**src/rtl/fp_pkg.sv**
```systemverilog
// Shared types, default widths and significand field positions for the normalizer.
// Significand layout, MSB first: [carry | hidden | mantissa | rounding].
package fp_pkg;

    localparam int unsigned DEFAULT_EXPONENT_WIDTH = 8;
    localparam int unsigned DEFAULT_MANTISSA_WIDTH = 23;
    localparam int unsigned DEFAULT_ROUNDING_BITS  = 3;

    typedef enum logic [1:0] {
        IDLE = 2'd0,
        NORM = 2'd1,
        DONE = 2'd2
    } norm_state_t;

    function automatic int unsigned sig_width(input int unsigned mantissa_width,
                                              input int unsigned rounding_bits);
        return mantissa_width + rounding_bits + 2;
    endfunction

    function automatic int unsigned carry_index(input int unsigned mantissa_width,
                                                input int unsigned rounding_bits);
        return mantissa_width + rounding_bits + 1;
    endfunction

    function automatic int unsigned hidden_index(input int unsigned mantissa_width,
                                                 input int unsigned rounding_bits);
        return mantissa_width + rounding_bits;
    endfunction

endpackage

```
**src/rtl/normalize_shift_step.sv**
```systemverilog
// One normalization step: right shift with sticky LSB and exponent +1, or
// left shift and exponent -1, with the range checks done one bit wider.
module normalize_shift_step #(
    parameter int unsigned EXPONENT_WIDTH = 8,
    parameter int unsigned SIG_WIDTH      = 28
) (
    input  logic                      right,
    input  logic [EXPONENT_WIDTH-1:0] exponent,
    input  logic [SIG_WIDTH-1:0]      significand,
    output logic [EXPONENT_WIDTH-1:0] exponent_c,
    output logic [SIG_WIDTH-1:0]      significand_c,
    output logic                      overflow_c,
    output logic                      underflow_c
);

    localparam int unsigned EXT_WIDTH = EXPONENT_WIDTH + 1;

    logic [EXT_WIDTH-1:0] exp_wide;

    always_comb begin
        if (right) begin
            // Bit shifted out is folded into the new LSB so sticky survives.
            significand_c = {1'b0, significand[SIG_WIDTH-1:2], significand[1] | significand[0]};
            exp_wide      = EXT_WIDTH'(exponent) + EXT_WIDTH'(1);
        end else begin
            significand_c = {significand[SIG_WIDTH-2:0], 1'b0};
            exp_wide      = EXT_WIDTH'(exponent) - EXT_WIDTH'(1);
        end
        exponent_c  = exp_wide[EXPONENT_WIDTH-1:0];
        overflow_c  = right & (exp_wide[EXPONENT_WIDTH] | (&exp_wide[EXPONENT_WIDTH-1:0]));
        underflow_c = !right & (exp_wide[EXPONENT_WIDTH] | (exp_wide[EXPONENT_WIDTH-1:0] == '0));
    end

endmodule

```
**src/rtl/result_normalizer.sv**
```systemverilog
// Multi-cycle significand normalizer feeding result_rounder over valid/ready.
// RESULT_NORMALIZER_SUBNORMAL_EN keeps subnormal mantissas; otherwise they flush to zero.
module result_normalizer
    import fp_pkg::*;
#(
    parameter int unsigned EXPONENT_WIDTH = DEFAULT_EXPONENT_WIDTH,
    parameter int unsigned MANTISSA_WIDTH = DEFAULT_MANTISSA_WIDTH,
    parameter int unsigned ROUNDING_BITS  = DEFAULT_ROUNDING_BITS
) (
    input  logic                                                clk,
    input  logic                                                rst_n,
    input  logic                                                in_valid,
    output logic                                                in_ready,
    input  logic [EXPONENT_WIDTH-1:0]                           in_exponent,
    input  logic [sig_width(MANTISSA_WIDTH, ROUNDING_BITS)-1:0] in_significand,
    output logic                                                out_valid,
    input  logic                                                out_ready,
    output logic [EXPONENT_WIDTH-1:0]                           out_exponent,
    output logic [MANTISSA_WIDTH-1:0]                           out_mantissa,
    output logic [ROUNDING_BITS-1:0]                            out_rounding_bits,
    output logic                                                out_overflow
);

    localparam int unsigned SIG_WIDTH  = sig_width(MANTISSA_WIDTH, ROUNDING_BITS);
    localparam int unsigned CARRY_IDX  = carry_index(MANTISSA_WIDTH, ROUNDING_BITS);
    localparam int unsigned HIDDEN_IDX = hidden_index(MANTISSA_WIDTH, ROUNDING_BITS);

    norm_state_t               state, state_next;
    logic [EXPONENT_WIDTH-1:0] exp_q, exp_next;
    logic [SIG_WIDTH-1:0]      sig_q, sig_next;
    logic [EXPONENT_WIDTH-1:0] out_exponent_next;
    logic [MANTISSA_WIDTH-1:0] out_mantissa_next;
    logic [ROUNDING_BITS-1:0]  out_rounding_bits_next;
    logic                      out_overflow_next;
    logic                      in_ready_next, out_valid_next;

    logic                      done_now, res_ovf;
    logic [EXPONENT_WIDTH-1:0] res_exp;
    logic [MANTISSA_WIDTH-1:0] res_mant;
    logic [ROUNDING_BITS-1:0]  res_rb;

    logic [EXPONENT_WIDTH-1:0] step_exponent;
    logic [SIG_WIDTH-1:0]      step_significand;
    logic                      step_overflow, step_underflow;

    // Direction follows the carry bit: carry set means the single right shift.
    normalize_shift_step #(
        .EXPONENT_WIDTH(EXPONENT_WIDTH),
        .SIG_WIDTH     (SIG_WIDTH)
    ) u_step (
        .right        (sig_q[CARRY_IDX]),
        .exponent     (exp_q),
        .significand  (sig_q),
        .exponent_c   (step_exponent),
        .significand_c(step_significand),
        .overflow_c   (step_overflow),
        .underflow_c  (step_underflow)
    );

    always_ff @(posedge clk) begin
        if (!rst_n) begin
            state             <= IDLE;
            exp_q             <= '0;
            sig_q             <= '0;
            out_exponent      <= '0;
            out_mantissa      <= '0;
            out_rounding_bits <= '0;
            out_overflow      <= 1'b0;
            in_ready          <= 1'b1;
            out_valid         <= 1'b0;
        end else begin
            state             <= state_next;
            exp_q             <= exp_next;
            sig_q             <= sig_next;
            out_exponent      <= out_exponent_next;
            out_mantissa      <= out_mantissa_next;
            out_rounding_bits <= out_rounding_bits_next;
            out_overflow      <= out_overflow_next;
            in_ready          <= in_ready_next;
            out_valid         <= out_valid_next;
        end
    end

    always_comb begin
        state_next             = state;
        exp_next               = exp_q;
        sig_next               = sig_q;
        out_exponent_next      = out_exponent;
        out_mantissa_next      = out_mantissa;
        out_rounding_bits_next = out_rounding_bits;
        out_overflow_next      = out_overflow;
        done_now               = 1'b0;
        res_ovf                = 1'b0;
        res_exp                = '0;
        res_mant               = '0;
        res_rb                 = '0;

        case (state)
            IDLE: begin
                if (in_valid) begin
                    exp_next   = in_exponent;
                    sig_next   = in_significand;
                    state_next = NORM;
                end
            end
            NORM: begin
                // Result defaults to all-zero, which is the zero-significand answer.
                done_now = 1'b1;
                if (sig_q == '0) begin
                    res_ovf = 1'b0;
                end else if (&exp_q) begin
                    res_ovf = 1'b1;
                end else if (sig_q[CARRY_IDX]) begin
                    if (step_overflow) begin
                        res_ovf = 1'b1;
                    end else begin
                        res_exp  = step_exponent;
                        res_mant = step_significand[HIDDEN_IDX-1 -: MANTISSA_WIDTH];
                        res_rb   = step_significand[ROUNDING_BITS-1:0];
                    end
                end else if (sig_q[HIDDEN_IDX]) begin
                    res_exp  = exp_q;
                    res_mant = sig_q[HIDDEN_IDX-1 -: MANTISSA_WIDTH];
                    res_rb   = sig_q[ROUNDING_BITS-1:0];
                end else if (step_underflow) begin
`ifdef RESULT_NORMALIZER_SUBNORMAL_EN
                    res_mant = sig_q[HIDDEN_IDX-1 -: MANTISSA_WIDTH];
                    res_rb   = sig_q[ROUNDING_BITS-1:0];
`else
                    res_ovf  = 1'b0;
`endif
                end else begin
                    done_now = 1'b0;
                    exp_next = step_exponent;
                    sig_next = step_significand;
                end
            end
            DONE: begin
                if (out_ready) begin
                    state_next = IDLE;
                end
            end
            default: state_next = IDLE;
        endcase

        if (done_now) begin
            state_next             = DONE;
            out_exponent_next      = res_ovf ? '1 : res_exp;
            out_mantissa_next      = res_mant;
            out_rounding_bits_next = res_rb;
            out_overflow_next      = res_ovf;
        end

        in_ready_next  = (state_next == IDLE);
        out_valid_next = (state_next == DONE);
    end

endmodule

```
**config.mk**
```make
export PLATFORM = ihp-sg13g2
export DESIGN_NAME = result_normalizer
export DESIGN_NICKNAME = d
export VERILOG_FILES = /design/src/rtl/fp_pkg.sv /design/src/rtl/normalize_shift_step.sv /design/src/rtl/result_normalizer.sv
export SDC_FILE = /design/constraint.sdc
export NUM_CORES = 1
export LEC_CHECK = 0
export CORE_ASPECT_RATIO = 1.5
export CORE_MARGIN = 22
export CORE_UTILIZATION = 46
export CTS_BUF_LIST = sg13g2_buf_4
export CTS_CLUSTER_SIZE = 4
export DETAILED_ROUTE_END_ITERATION = 16
export DONT_BUFFER_PORTS = 1
export PLACE_DENSITY_LB_ADDON = 0.08
export REMOVE_ABC_BUFFERS = 1
export SYNTH_ARGS = -nofsm -noshare
export SYNTH_HDL_FRONTEND = slang
export SYNTH_HIERARCHICAL = 1
export SYNTH_SLANG_ARGS = --single-unit
```
**constraint.sdc**
```tcl
create_clock -name clk -period 1.6 [get_ports clk]
set_clock_uncertainty 0.05 [all_clocks]
set_input_delay 0.32 -clock clk [delete_from_list [all_inputs] [get_ports clk]]
set_output_delay 0.32 -clock clk [all_outputs]
set_load 0.05 [all_outputs]
```
==> results of run 1 <==
-- through the flow --
step	instances	setup WS [ns]
final	639	-0.02584
after global routing	639	-0.1049
after CTS	633	0.01383
after detailed placement	610	-0.02820
after global placement	610	0.01992
after floorplan	536	-1.173
-- area by class of cell --
class / instances / share of cell area, %
multi-input cells: 322 / 39.53
inverters: 66 / 3.860
clock inverters: 6 / 0.3509
clock buffers: 17 / 2.651
flip-flops and latches: 74 / 38.95
repair buffers: 80 / 8.889
tie cells: 74 / 5.770
-- cell usage after synthesis --
library cell,n
buf_8,6
a22oi_1,49
and4_1,5
and4_2,1
nand2_1,32
buf_1,21
dfrbpq_1,74
a21oi_1,13
or2_1,1
nor2_1,7
xnor2_1,7
nand2_2,1
buf_4,4
xor2_1,1
mux2_1,28
a21o_1,4
nor4_2,5
a221oi_1,28
nand4_1,9
tiehi,1
a21oi_2,2
nand3_1,17
nor4_1,4
o21ai_1,67
and3_1,2
or4_2,2
inv_1,66
nor2b_1,13
or4_1,1
buf_2,8
nor3_2,1
or3_1,3
nand2b_1,9
nand3b_1,1
nor3_1,2
and2_1,7
-- power by group --
part | switching [W] | internal (W)
Combinational | 0.000806 | 0.000636
Sequential | 0.000261 | 0.00282
Clock | 0.000453 | 0.000398
-- path summary, 6_finish.rpt --
| path | start | end | slack [ns] | cells after the start |
|---|---|---|---|---|
| max reg2reg | exp_q[0] | out_mantissa[19] | -0.03 | 10 |
| max | exp_q[0] | out_mantissa[19] | -0.03 | 10 |
| min | rst_n | out_exponent[6] | 0.07 | 2 |
| min reg2reg | sig_q[15] | sig_q[15] | 0.30 | 2 |
-- timing repair --
item | CTS | global route
pin swaps | 2 | 8
resized for setup | 4 | 43
setup buffers | 0 | 6
setup endpoints to repair | 12 | 67
-- per-layer routing --
metal	global-route usage (%)	vias up
Metal1	-	2056
Metal2	22.25	1826
Metal3	10.91	89
Metal4	0.2235	0
Metal5	0	-
-- logic make-up after synthesis --
group | synth area share (%)
compound gates | 21.79
xor+xnor | 1.451
buf+inv | 9.796
flops | 45.31
mux | 6.349
other cells | 0.09070
simple gates | 15.22
-- registers in the layout, summed over array words and instances, names as in the netlist --
signal and cells:
out_mantissa 23, out_exponent 8, out_rounding_bits 3, sig_q 28, out_overflow 1, exp_q 8, in_ready 1, state 2
-- worst max-delay path: stages, from the launching register on --
cell      delay, ns
dfrbpq_1       0.19
and4_1         0.19
a21o_1         0.12
a21oi_2        0.06
or3_1          0.17
a21o_1         0.12
a221oi_1       0.19
buf_4          0.21
buf_16         0.10
nand2_2        0.04
o21ai_1        0.05
-- layout by cell type, fill, tap and decap left out, drive strengths merged --
master / n
nand3b: 1
a21oi: 15
nand2b: 9
a21o: 4
a22oi: 49
nand2: 33
a221oi: 28
mux2: 28
and4: 6
buf: 97
dfrbpq: 74
nor2: 7
nor2b: 13
or4: 3
xnor2: 7
and3: 2
nor3: 3
or3: 3
inv: 72
o21ai: 67
and2: 7
nand3: 17
nand4: 9
xor2: 1
tiehi: 74
or2: 1
nor4: 9
==> summary by stage, run 1 <==
Floorplanning
The die span in y is 205.5 microns. The total number of placement rows is 42. The region available for standard cell placement spans about 17000 sq um. 77 I/O pins were placed.

The die width is 151.7 microns. The initial utilization of the core area, before any placement, comes to 46.89%. The die area is a little over 30000 sq um. The number of tap cells inserted is 0.

Setup path
At the worst endpoint, the required time is 1.72 ns. Of all nets on the critical path, the largest fanout is 8. The capturing element type of the critical path is a register. The worst setup path is launched from a register. The arrival time of the worst setup path is approximately 1.7 ns. The path type of the worst setup path is reg -> reg.

Placed design
Input and output buffers added on the ports amount to 0. The HPWL after detailed placement is 14170 microns. The last weighted congestion value of the routability-driven placer is 0.5166. In this run the cell area measured after placement is 8764 sq um.

Cells and area
The area of the multi-input gates is 3680 sq um. The number of nets in the layout is roughly 680. The sequential cells in the finished layout cover a total of 3625 sq um. The final cell utilization of the core is 54.53%.

Counting the fill cells in the layout gives around 980. The area growth from synthesis to layout is 16.30%. The total inserted antenna cells is 0. The final design instance area without fill is 9308 sq um. Of the cells placed in the final design, the portion with a size suffix greater than 1 is 12.99%.

Detailed routing
The average detailed-routed wire length per instance is 28.38 microns. The highest layer used for signal routing is Metal4. The routed design uses 522 microns of Metal4 wire. For this run, the detailed router's first-pass iteration total came to 4. The detailed-routed wire length on Metal3 is 7104 microns. For this block, the initial DRC count from the detailed router was 291.

After detailed routing, the wire length on Metal2 is between 10000 and 15000 microns. The number of vias after detailed routing is 3971. In the routed design, unresolved DRC markers number 0. Dividing the detail-routed via count by the number of cells gives 6.214. For this block, the routed nets add up to 18130 microns of wire. The detail route stage leaves a number of antenna-violating nets equal to 0.

STA
Setup violations remaining at the end of the flow were counted as 17. The final max-slew violation count is 0. The number of max-fanout violations in the final report is 1. Across all hold checks on the routed design, the worst slack comes to 0.06566 ns. In this run the tightest slew margin relative to its limit is 87.43%. Setup total negative slack on the finished layout was measured at -0.1859 ns. Based on the critical path, the design can be clocked at up to 0.6151 GHz.

At the pin with the least slew margin, the transition time is 0.3151 ns. For the finished layout, the period the worst path requires is approximately 1.6 ns. Setup repair after global routing could not meet its margin everywhere. The number of failing hold endpoints at the final stage is 0. The post-layout worst setup margin is -0.02584 ns. The period utilization is 101.6%.

Yosys
The post-synthesis average cell area is 15.94 sq um. The fraction of synthesized cell area taken by the top area cell type is 45.31%. The netlist uses 36 different library cells. After technology mapping, the gate count stands at 502. The cell accounting for the most synthesized area is dfrbpq_1. In this run the cell area of the synthesized design comes to 8003 sq um.

The number of synthesized register bits is 74. The Yosys warning count is 4. After synthesis, the cell types taking the most area are dfrbpq_1 (45%), o21ai_1 (7.6%), a22oi_1 (6.6%).

The share of the yosys chip area belonging to registers is 45.31%.

Clocking
The longest clock path from root to sink contains 2 buffers. For the worst-skew pair, the clock arrives at the later sink with an insertion delay of 0.30 ns. The number of hold buffers added after cts is 0.

TritonCTS built the clock tree. The number of buffers created by CTS is 17. The H-tree was split into 4 levels. The clock transition at the registers of the reported paths is ~0.05 ns.

The CTS sink count is 74. The cell sitting at the root of the clock tree is a buf_4.

Global routing
The first global-routing pass estimated 27420 microns of wire. Global routing consumed, over all layers together, 7.956% of the routing resources. The via count of the first global-routing pass is ~3900. Global routing finished with a remaining overflow of 0. The pin count of the biggest net entering global routing is 57. The initial antenna violation count was 0.

Hold path
The min-delay analysis places its worst path in the category in -> reg.

Pwr
The highest ir drop seen on vdd is a little over 9000 uV. For this design the ratio of total power to cell area is 577.5 nW/um^2. The leakage power figure is 520.1 nW. The design draws roughly 0.0054 W.

Job
The reported max-cap violation count is 0.

Outcome
The flow ran to the end, but the final reports show violations. The final reports fail on max-fanout violations, negative setup slack.
(Power assumes the default switching activity.)
==> inputs of run 2 (changes only) <==
--- a/config.mk
+++ b/config.mk
@@ -5,6 +5,8 @@
 export SDC_FILE = /design/constraint.sdc
 export NUM_CORES = 1
 export LEC_CHECK = 0
+export CELL_PAD_IN_SITES_DETAIL_PLACEMENT = 0
+export CELL_PAD_IN_SITES_GLOBAL_PLACEMENT = 1
 export CORE_ASPECT_RATIO = 1.5
 export CORE_MARGIN = 22
 export CORE_UTILIZATION = 46
==> summary by stage, run 2 (same netlist as run 1, synthesis figures left out) <==
Clocking
The clock root buffer is buf_4. The H-tree depth is 4 (unchanged). The number of buffers created by CTS came to 17 (unchanged).

TritonCTS built the clock tree. The clock transition at the registers of the reported paths is 0.05 ns (about the same). The CTS sink count is 74 (unchanged). The maximum buffer depth of the clock tree is 2 (unchanged). The insertion delay of the later-clocked pin in the worst-skew pair came to 0.29 ns (about the same).

Floorplanning
The starting utilization of the core area came to 46.89% (unchanged). The number of I/O pins was 77 (unchanged). The placeable core area came to 17070 sq um (unchanged).

The die width is 151.7 microns (unchanged). The die span in y is 205.5 microns (unchanged). The die area is 31180 sq um (unchanged). The total number of placement rows was 42 (unchanged). The number of tap cells inserted is 0 (unchanged).

Global routing
The first-pass GRT wire length is 27150 microns (-1.0%). The initial antenna violation count is 0 (unchanged). The via count of the first global-routing pass is 3952 (+0.76%). The pin count of the biggest net entering global routing is 57 (unchanged). The overall global routing resource usage came to 7.806% (-0.15 points). The global-route congestion overflow total is 0 (unchanged).

Detailed routing
The initial detailed-routing violation count is 328 (+13%). The via-per-instance ratio came to 6.223 (+0.15%). The highest layer used for signal routing is Metal4.

The number of iterations in the first detailed-routing pass is 4 (unchanged). The total length of routed Metal4 wires came to 632 microns (+21%). The wire length on Metal2 is 10180 microns (-3.1%). The final routed wirelength across all metal layers is 17870 microns (-1.5%). The number of nets with antenna violations after routing is 0 (unchanged).

The detailed-route DRC error count was 0 (unchanged). The number of vias after detailed routing is 3983 (+0.30%). The detailed-routed wire length on Metal3 is 7053 microns (-0.72%).

The average detailed-routed wire length per instance came to 27.91 microns (-1.6%).

Setup path
The worst setup path is captured at a register. The setup path with the least slack is of type reg -> reg. The worst-case register-to-register setup slack is 0.02 ns (+0.05 ns).

STA classifies the critical path startpoint as a register. The number of cells traversed by the worst register-to-register path is 9 (-1). The worst-path maximum fanout came to 8 (unchanged). The critical path data required time is 1.69 ns (-0.03 ns).

The arrival time of the worst setup path is 1.67 ns (-0.07 ns).

STA
The slew at the pin closest to its max-slew limit came to 0.2662 ns (-0.04896 ns). The sum of negative setup slack came to 0 ns (+0.1859 ns). The headroom to the max-slew limit was 89.38% (+2.0 points).

Setup repair after global routing could not meet its margin everywhere. The number of failing hold endpoints at the final stage was 0 (unchanged). The final max-slew violation count came to 0 (unchanged). The post-layout worst setup margin is 0.02228 ns (+0.04812 ns). The period utilization is 98.61% (-3.0 points).

The upper clock frequency limit is 0.6338 GHz (+3.1%). The final critical path time including I/O delays and setup is 1.578 ns (-0.04812 ns). The number of max-fanout violations in the final report is 1 (unchanged). The number of setup violations in the final report was 0 (-17). The worst hold-check slack is 0.07204 ns (+0.006381 ns).

Placed design
The last weighted congestion value of the routability-driven placer is 0.5134 (-0.62%). The quantity of I/O buffers inserted on ports is 0 (unchanged). The setup slack after placement is -0.04364 ns (-0.01544 ns). The half-perimeter wire length after detailed placement was 13860 microns (-2.1%).

Pwr
The power per cell area is 576.9 nW/um^2 (-0.11%). The highest ir drop seen on vdd is 11240 uV (+22%). The leakage power figure is 521.1 nW (+0.19%).

Cells and area
The fraction of final layout cells with drive strength greater than 1 is 12.19% (-0.80 points). The layout overhead on the synthesized area is 16.23% (about the same). Counting flops per register, the top entry is sig_q. The final cell utilization of the core was 54.50% (about the same). The flip-flop count of the largest register after layout was 28 (unchanged).

The total inserted antenna cells is 0 (unchanged). Leaving out fill and tap cells, the most frequent cell in the layout is tiehi. The largest registers in the layout are sig_q x28, out_mantissa x23. In the layout the commonest cells are tiehi (74), dfrbpq_1 (73), inv_1 (72).

The number of nets in the layout is 676 (+0.15%).

Job
The reported max-cap violation count is 0 (unchanged).

Outcome
The final reports fail on max-fanout violations. The run finished, with violations left.

Hold path
The path type of the worst min-delay path is in -> reg. The cell depth of the worst hold path is 2 (unchanged).
-- run 2: cell types whose count changed in the layout (fill, tap and decap cells not counted), sizes merged --
cell,change
buf,+1
-- run 2: final timing paths --
kind / startpoint / to
worst max-delay path: exp_q[0] / sig_q[24]
worst min-delay path: rst_n / out_exponent[5]
worst max register to register: exp_q[0] / sig_q[24]
worst min register to register: sig_q[19] / sig_q[19]
-- run 2: area by class of cell --
class	count	area, sq um
clock buffer	17	246.8
clock inverter	6	32.66
fill	987	7767
inverter	66	359.3
multi-input combinational	322	3652
sequential	74	3627
tie	74	537.1
timing repair buffer	81	847.3
-- run 2: report_power, final --
| part | total [W] | internal [W] | switching [W] |
|---|---|---|---|
| logic | 0.00145 | 0.000647 | 0.000803 |
| clock network | 0.000829 | 0.000398 | 0.000431 |
| registers | 0.00309 | 0.00282 | 0.000264 |
-- run 2: worst max-delay path: stages, from the launching register on --
cell,delay [ns]
dfrbpq_1,0.19
and4_1,0.17
a21o_1,0.13
a21oi_2,0.06
or3_1,0.18
a21oi_1,0.17
a21oi_2,0.13
buf_8,0.12
buf_8,0.09
a221oi_1,0.15
-- run 2: stage by stage --
stage / cell area, sq um / std cells / power [W]
after floorplan: 8109 / 536 / 0.003956
after global placement: 8816 / 609 / 0.004477
after detailed placement: 8816 / 609 / 0.004490
after CTS: 9130 / 635 / 0.005337
after global routing: 9302 / 640 / 0.005633
final: 9302 / 640 / 0.005366
-- run 2: routing by layer --
metal | vias to the layer above | global-route usage [%]
Metal4 | 0 | 0.1639
Metal1 | 2061 | -
Metal2 | 1800 | 21.58
Metal5 | - | 0
Metal3 | 122 | 10.93
-- run 2: repair_timing --
| item | in CTS | in global routing |
|---|---|---|
| pin swaps | 2 | 8 |
| hold buffers | 0 | 0 |
| endpoints found under the setup margin | 37 | 69 |
| setup buffers | 3 | 5 |
| gates resized for setup | 4 | 28 |
| endpoints found under the hold margin | 0 | 0 |
==> inputs of run 3 (changes only) <==
--- a/config.mk
+++ b/config.mk
@@ -11,6 +11,7 @@
 export CORE_MARGIN = 22
 export CORE_UTILIZATION = 46
 export CTS_BUF_LIST = sg13g2_buf_4
+export CTS_CLUSTER_DIAMETER = 120
 export CTS_CLUSTER_SIZE = 4
 export DETAILED_ROUTE_END_ITERATION = 16
 export DONT_BUFFER_PORTS = 1
@@ -18,5 +19,5 @@
 export REMOVE_ABC_BUFFERS = 1
 export SYNTH_ARGS = -nofsm -noshare
 export SYNTH_HDL_FRONTEND = slang
-export SYNTH_HIERARCHICAL = 1
 export SYNTH_SLANG_ARGS = --single-unit
+export TNS_END_PERCENT = 1
==> summary by stage, run 3 <==
STA
The headroom to the max-slew limit is 88.85% (-0.54 points). The slew at the pin closest to its max-slew limit was 0.2796 ns (+0.01345 ns). The post-layout worst setup margin is 0.09853 ns (+0.07626 ns).

Setup repair after global routing could not meet its margin everywhere. The period utilization came to 93.84% (-4.8 points). The number of setup violations in the final report was 0 (unchanged). The number of failing hold endpoints at the final stage came to 0 (unchanged).

The final max-slew violation count is 0 (unchanged). The sum of negative setup slack came to 0 ns (unchanged). The number of max-fanout violations in the final report is 1 (unchanged). The upper clock frequency limit is 0.6660 GHz (+5.1%). The final critical path time including I/O delays and setup is 1.501 ns (-0.07626 ns).

Yosys
The post-synthesis average cell area is 16.37 sq um (+2.7%). The number of synthesized register bits is 74 (unchanged). dfrbpq_1 takes more of the synthesized area than any other cell. The fraction of synthesized cell area taken by the top area cell type is 48.36% (+3.1 points). The cell with the most instances after synthesis is dfrbpq_1. The share of the yosys chip area belonging to registers is 48.36% (+3.1 points). The Yosys warning count was 1 (-3). The netlist area before placement came to 7497 sq um (-6.3%). The commonest cells after synthesis are dfrbpq_1 (74), o21ai_1 (53), nor2_1 (44). The number of instances in the synthesized netlist is 458 (-8.8%).

Sorting the synthesized cells by area gives the leading types as dfrbpq_1 (48%), o21ai_1 (6.4%), a221oi_1 (5.6%). The count of different cell masters after synthesis is 34 (-5.6%). The dominant synthesized flop cell is dfrbpq_1.

Cells and area
The number of nets in the layout is 639 (-5.5%). The total inserted antenna cells is 0 (unchanged). The number of non-filler instances in the completed layout was 603 (-5.8%). The largest registers in the layout are sig_q x28, out_mantissa x23.

Ranked by flip-flop count, first place goes to sig_q. The flip-flop count of the largest register after layout was 28 (unchanged). The most common cell after layout, fill and taps aside is buf_1.

The fraction of final layout cells with drive strength greater than 1 is 8.292% (-3.9 points). The top cell types in the final layout, fill and taps aside, are buf_1 (76), dfrbpq_1 (74), tiehi (74). The layout overhead on the synthesized area is 14.38%. The count of fill cells added during filler insertion is 957 (-3.0%). The final cell utilization of the core is 53.36% (-1.1 points).

Clocking
The maximum buffer depth of the clock tree is 2 (unchanged). The clock transition at the registers of the reported paths is 0.05 ns (about the same). The TritonCTS clock tree is built.

Clock tree synthesis selected as its root buffer the cell buf_4. The CTS sink count came to 74 (unchanged). The number of hold buffers added after cts is 0 (unchanged). The insertion delay of the later-clocked pin in the worst-skew pair was 0.29 ns (about the same). The number of buffers created by CTS was 17 (unchanged). The H-tree depth is 4 (unchanged).

Placed design
The cell count after placement came to 576 (-5.4%). The setup slack after placement was 0.01181 ns (+0.05545 ns). The quantity of I/O buffers inserted on ports is 0 (unchanged). The half-perimeter wire length after detailed placement is 13540 microns (-2.4%). The last weighted congestion value of the routability-driven placer is 0.4946 (-3.7%).

Global routing
The via count of the first global-routing pass came to 3713 (-6.0%). The first-pass GRT wire length is 25880 microns (-4.7%). The overall global routing resource usage is 8.015% (+0.21 points). The pin count of the biggest net entering global routing is 20 (-65%). The initial antenna violation count is 0 (unchanged).

The global-route congestion overflow total is 0 (unchanged).

Floorplanning
The number of tap cells inserted is 0 (unchanged). The starting utilization of the core area is 46.66% (-0.23 points). The placeable core area is 16070 sq um (-5.9%). The die width was 148.2 microns (-2.3%).

The number of I/O pins was 77 (unchanged). The die area came to 29700 sq um (-4.8%). The total number of placement rows is 41 (-2.4%). The die span in y is 200.4 microns (-2.5%).

Detailed routing
The detailed-route DRC error count is 0 (unchanged). The final routed wirelength across all metal layers is 16880 microns (-5.5%). The number of iterations in the first detailed-routing pass is 5 (+1). The average detailed-routed wire length per instance is 28.00 microns (+0.30%).

The number of vias after detailed routing was 3813 (-4.3%). The initial detailed-routing violation count is 269 (-18%). The via-per-instance ratio came to 6.323 (+1.6%). The number of nets with antenna violations after routing is 0 (unchanged).

Setup path
The worst-case register-to-register setup slack is 0.1 ns (+0.08 ns). The arrival time of the worst setup path came to 1.60 ns (-0.07 ns). The element type at the critical path start is a register.

The capturing element type of the critical path is a register. By startpoint and endpoint, the worst setup path is classified as reg -> reg. The critical path data required time is 1.70 ns (about the same). The worst-path maximum fanout is 7 (-1).

Pwr
The total internal power is 0.003607 W (-6.7%). The net switching fraction of the power is 26.02% (-1.9 points). The part of the power in the clock network is 17.1% (+1.6 points). The overall power consumption is 0.004876 W (-9.1%).

The leakage power figure is 494.6 nW (-5.1%). The switching component of the power is 0.001269 W (-15%). The combinational fraction of design power is 22.4% (-4.6 points). The sequential power share came to 60.5% (+3.0 points). The power per cell area is 568.6 nW/um^2 (-1.4%). The highest ir drop seen on vdd was 6070 uV (-46%).

Hold path
In this run the worst hold path is classified as in -> reg.

Job
The reported max-cap violation count is 0 (unchanged).

Outcome
The run finished, with violations left. The checks that failed: max-fanout violations.
-- run 3: critical path, stage by stage, from the launching register on --
cell and delay (ns):
dfrbpq_1 0.21, nor4_1 0.22, nand3_1 0.13, buf_4 0.11
or2_1 0.15, a21oi_2 0.10, buf_2 0.12, buf_2 0.12
a221oi_1 0.06, nor3_1 0.10
-- run 3: cell families (layout without fill, tap and decap cells) --
| kind of cell | Yosys count | after routing | synth area share (%) |
|---|---|---|---|
| flip-flops | 74 | 74 | 48.36 |
| multiplexers | 2 | 2 | 0.4841 |
| AND/OR/NAND/NOR | 171 | 171 | 19.70 |
| other | 1 | 74 | 0.09682 |
| XOR/XNOR | 2 | 2 | 0.3873 |
| AO/OA/AOI/OAI | 151 | 151 | 21.87 |
| buffers and inverters | 57 | 129 | 9.101 |
-- run 3: cell type report --
type | count | area [sq um] | area share [%]
Sequential cell | 74 | 3625 | 42.28
Clock inverter | 6 | 32.66 | 0.3809
Multi-Input combinational cell | 326 | 3217 | 37.52
Tie cell | 74 | 537.1 | 6.263
Clock buffer | 17 | 246.8 | 2.878
Inverter | 9 | 48.99 | 0.5713
Timing Repair Buffer | 97 | 867.3 | 10.11
-- run 3: metal layers --
layer | track usage, % | vias up | wire [microns]
Metal3 | 11.15 | 134 | 6677
Metal2 | 22.19 | 1727 | 9488
Metal5 | 0 | - | 24
Metal1 | - | 1950 | -
Metal4 | 0.1422 | 2 | 693
-- run 3: final timing paths --
path	from	endpoint	cells past startpoint
max	sig_q[23]	sig_q[24]	9
min reg2reg	sig_q[0]	sig_q[0]	2
max reg2reg	sig_q[23]	sig_q[24]	9
min	rst_n	out_exponent[5]	2
-- run 3: through the flow --
step                instance area (sq um)  hold slack (ns)
floorplan                            7394           0.2445
global placement                     8225           0.2606
detailed placement                   8225           0.2679
CTS                                  8515          0.05141
global route                         8575          0.04413
finish                               8575          0.06916
-- run 3: power by group through the flow --
stage / Combinational (W) / Sequential (W) / Clock (W)
final: 0.00109 / 0.00295 / 0.000832
after global routing: 0.00121 / 0.00297 / 0.000944
after CTS: 0.00107 / 0.00295 / 0.000862
after detailed placement: 0.00106 / 0.00298 / 0
after global placement: 0.00105 / 0.00298 / 0
after floorplan: 0.000575 / 0.00300 / 0
-- run 3: what timing repair did --
item | CTS | global route
pin swaps | 0 | 3
setup buffers | 0 | 4
resized for setup | 1 | 4
endpoints found under the setup margin | 4 | 39
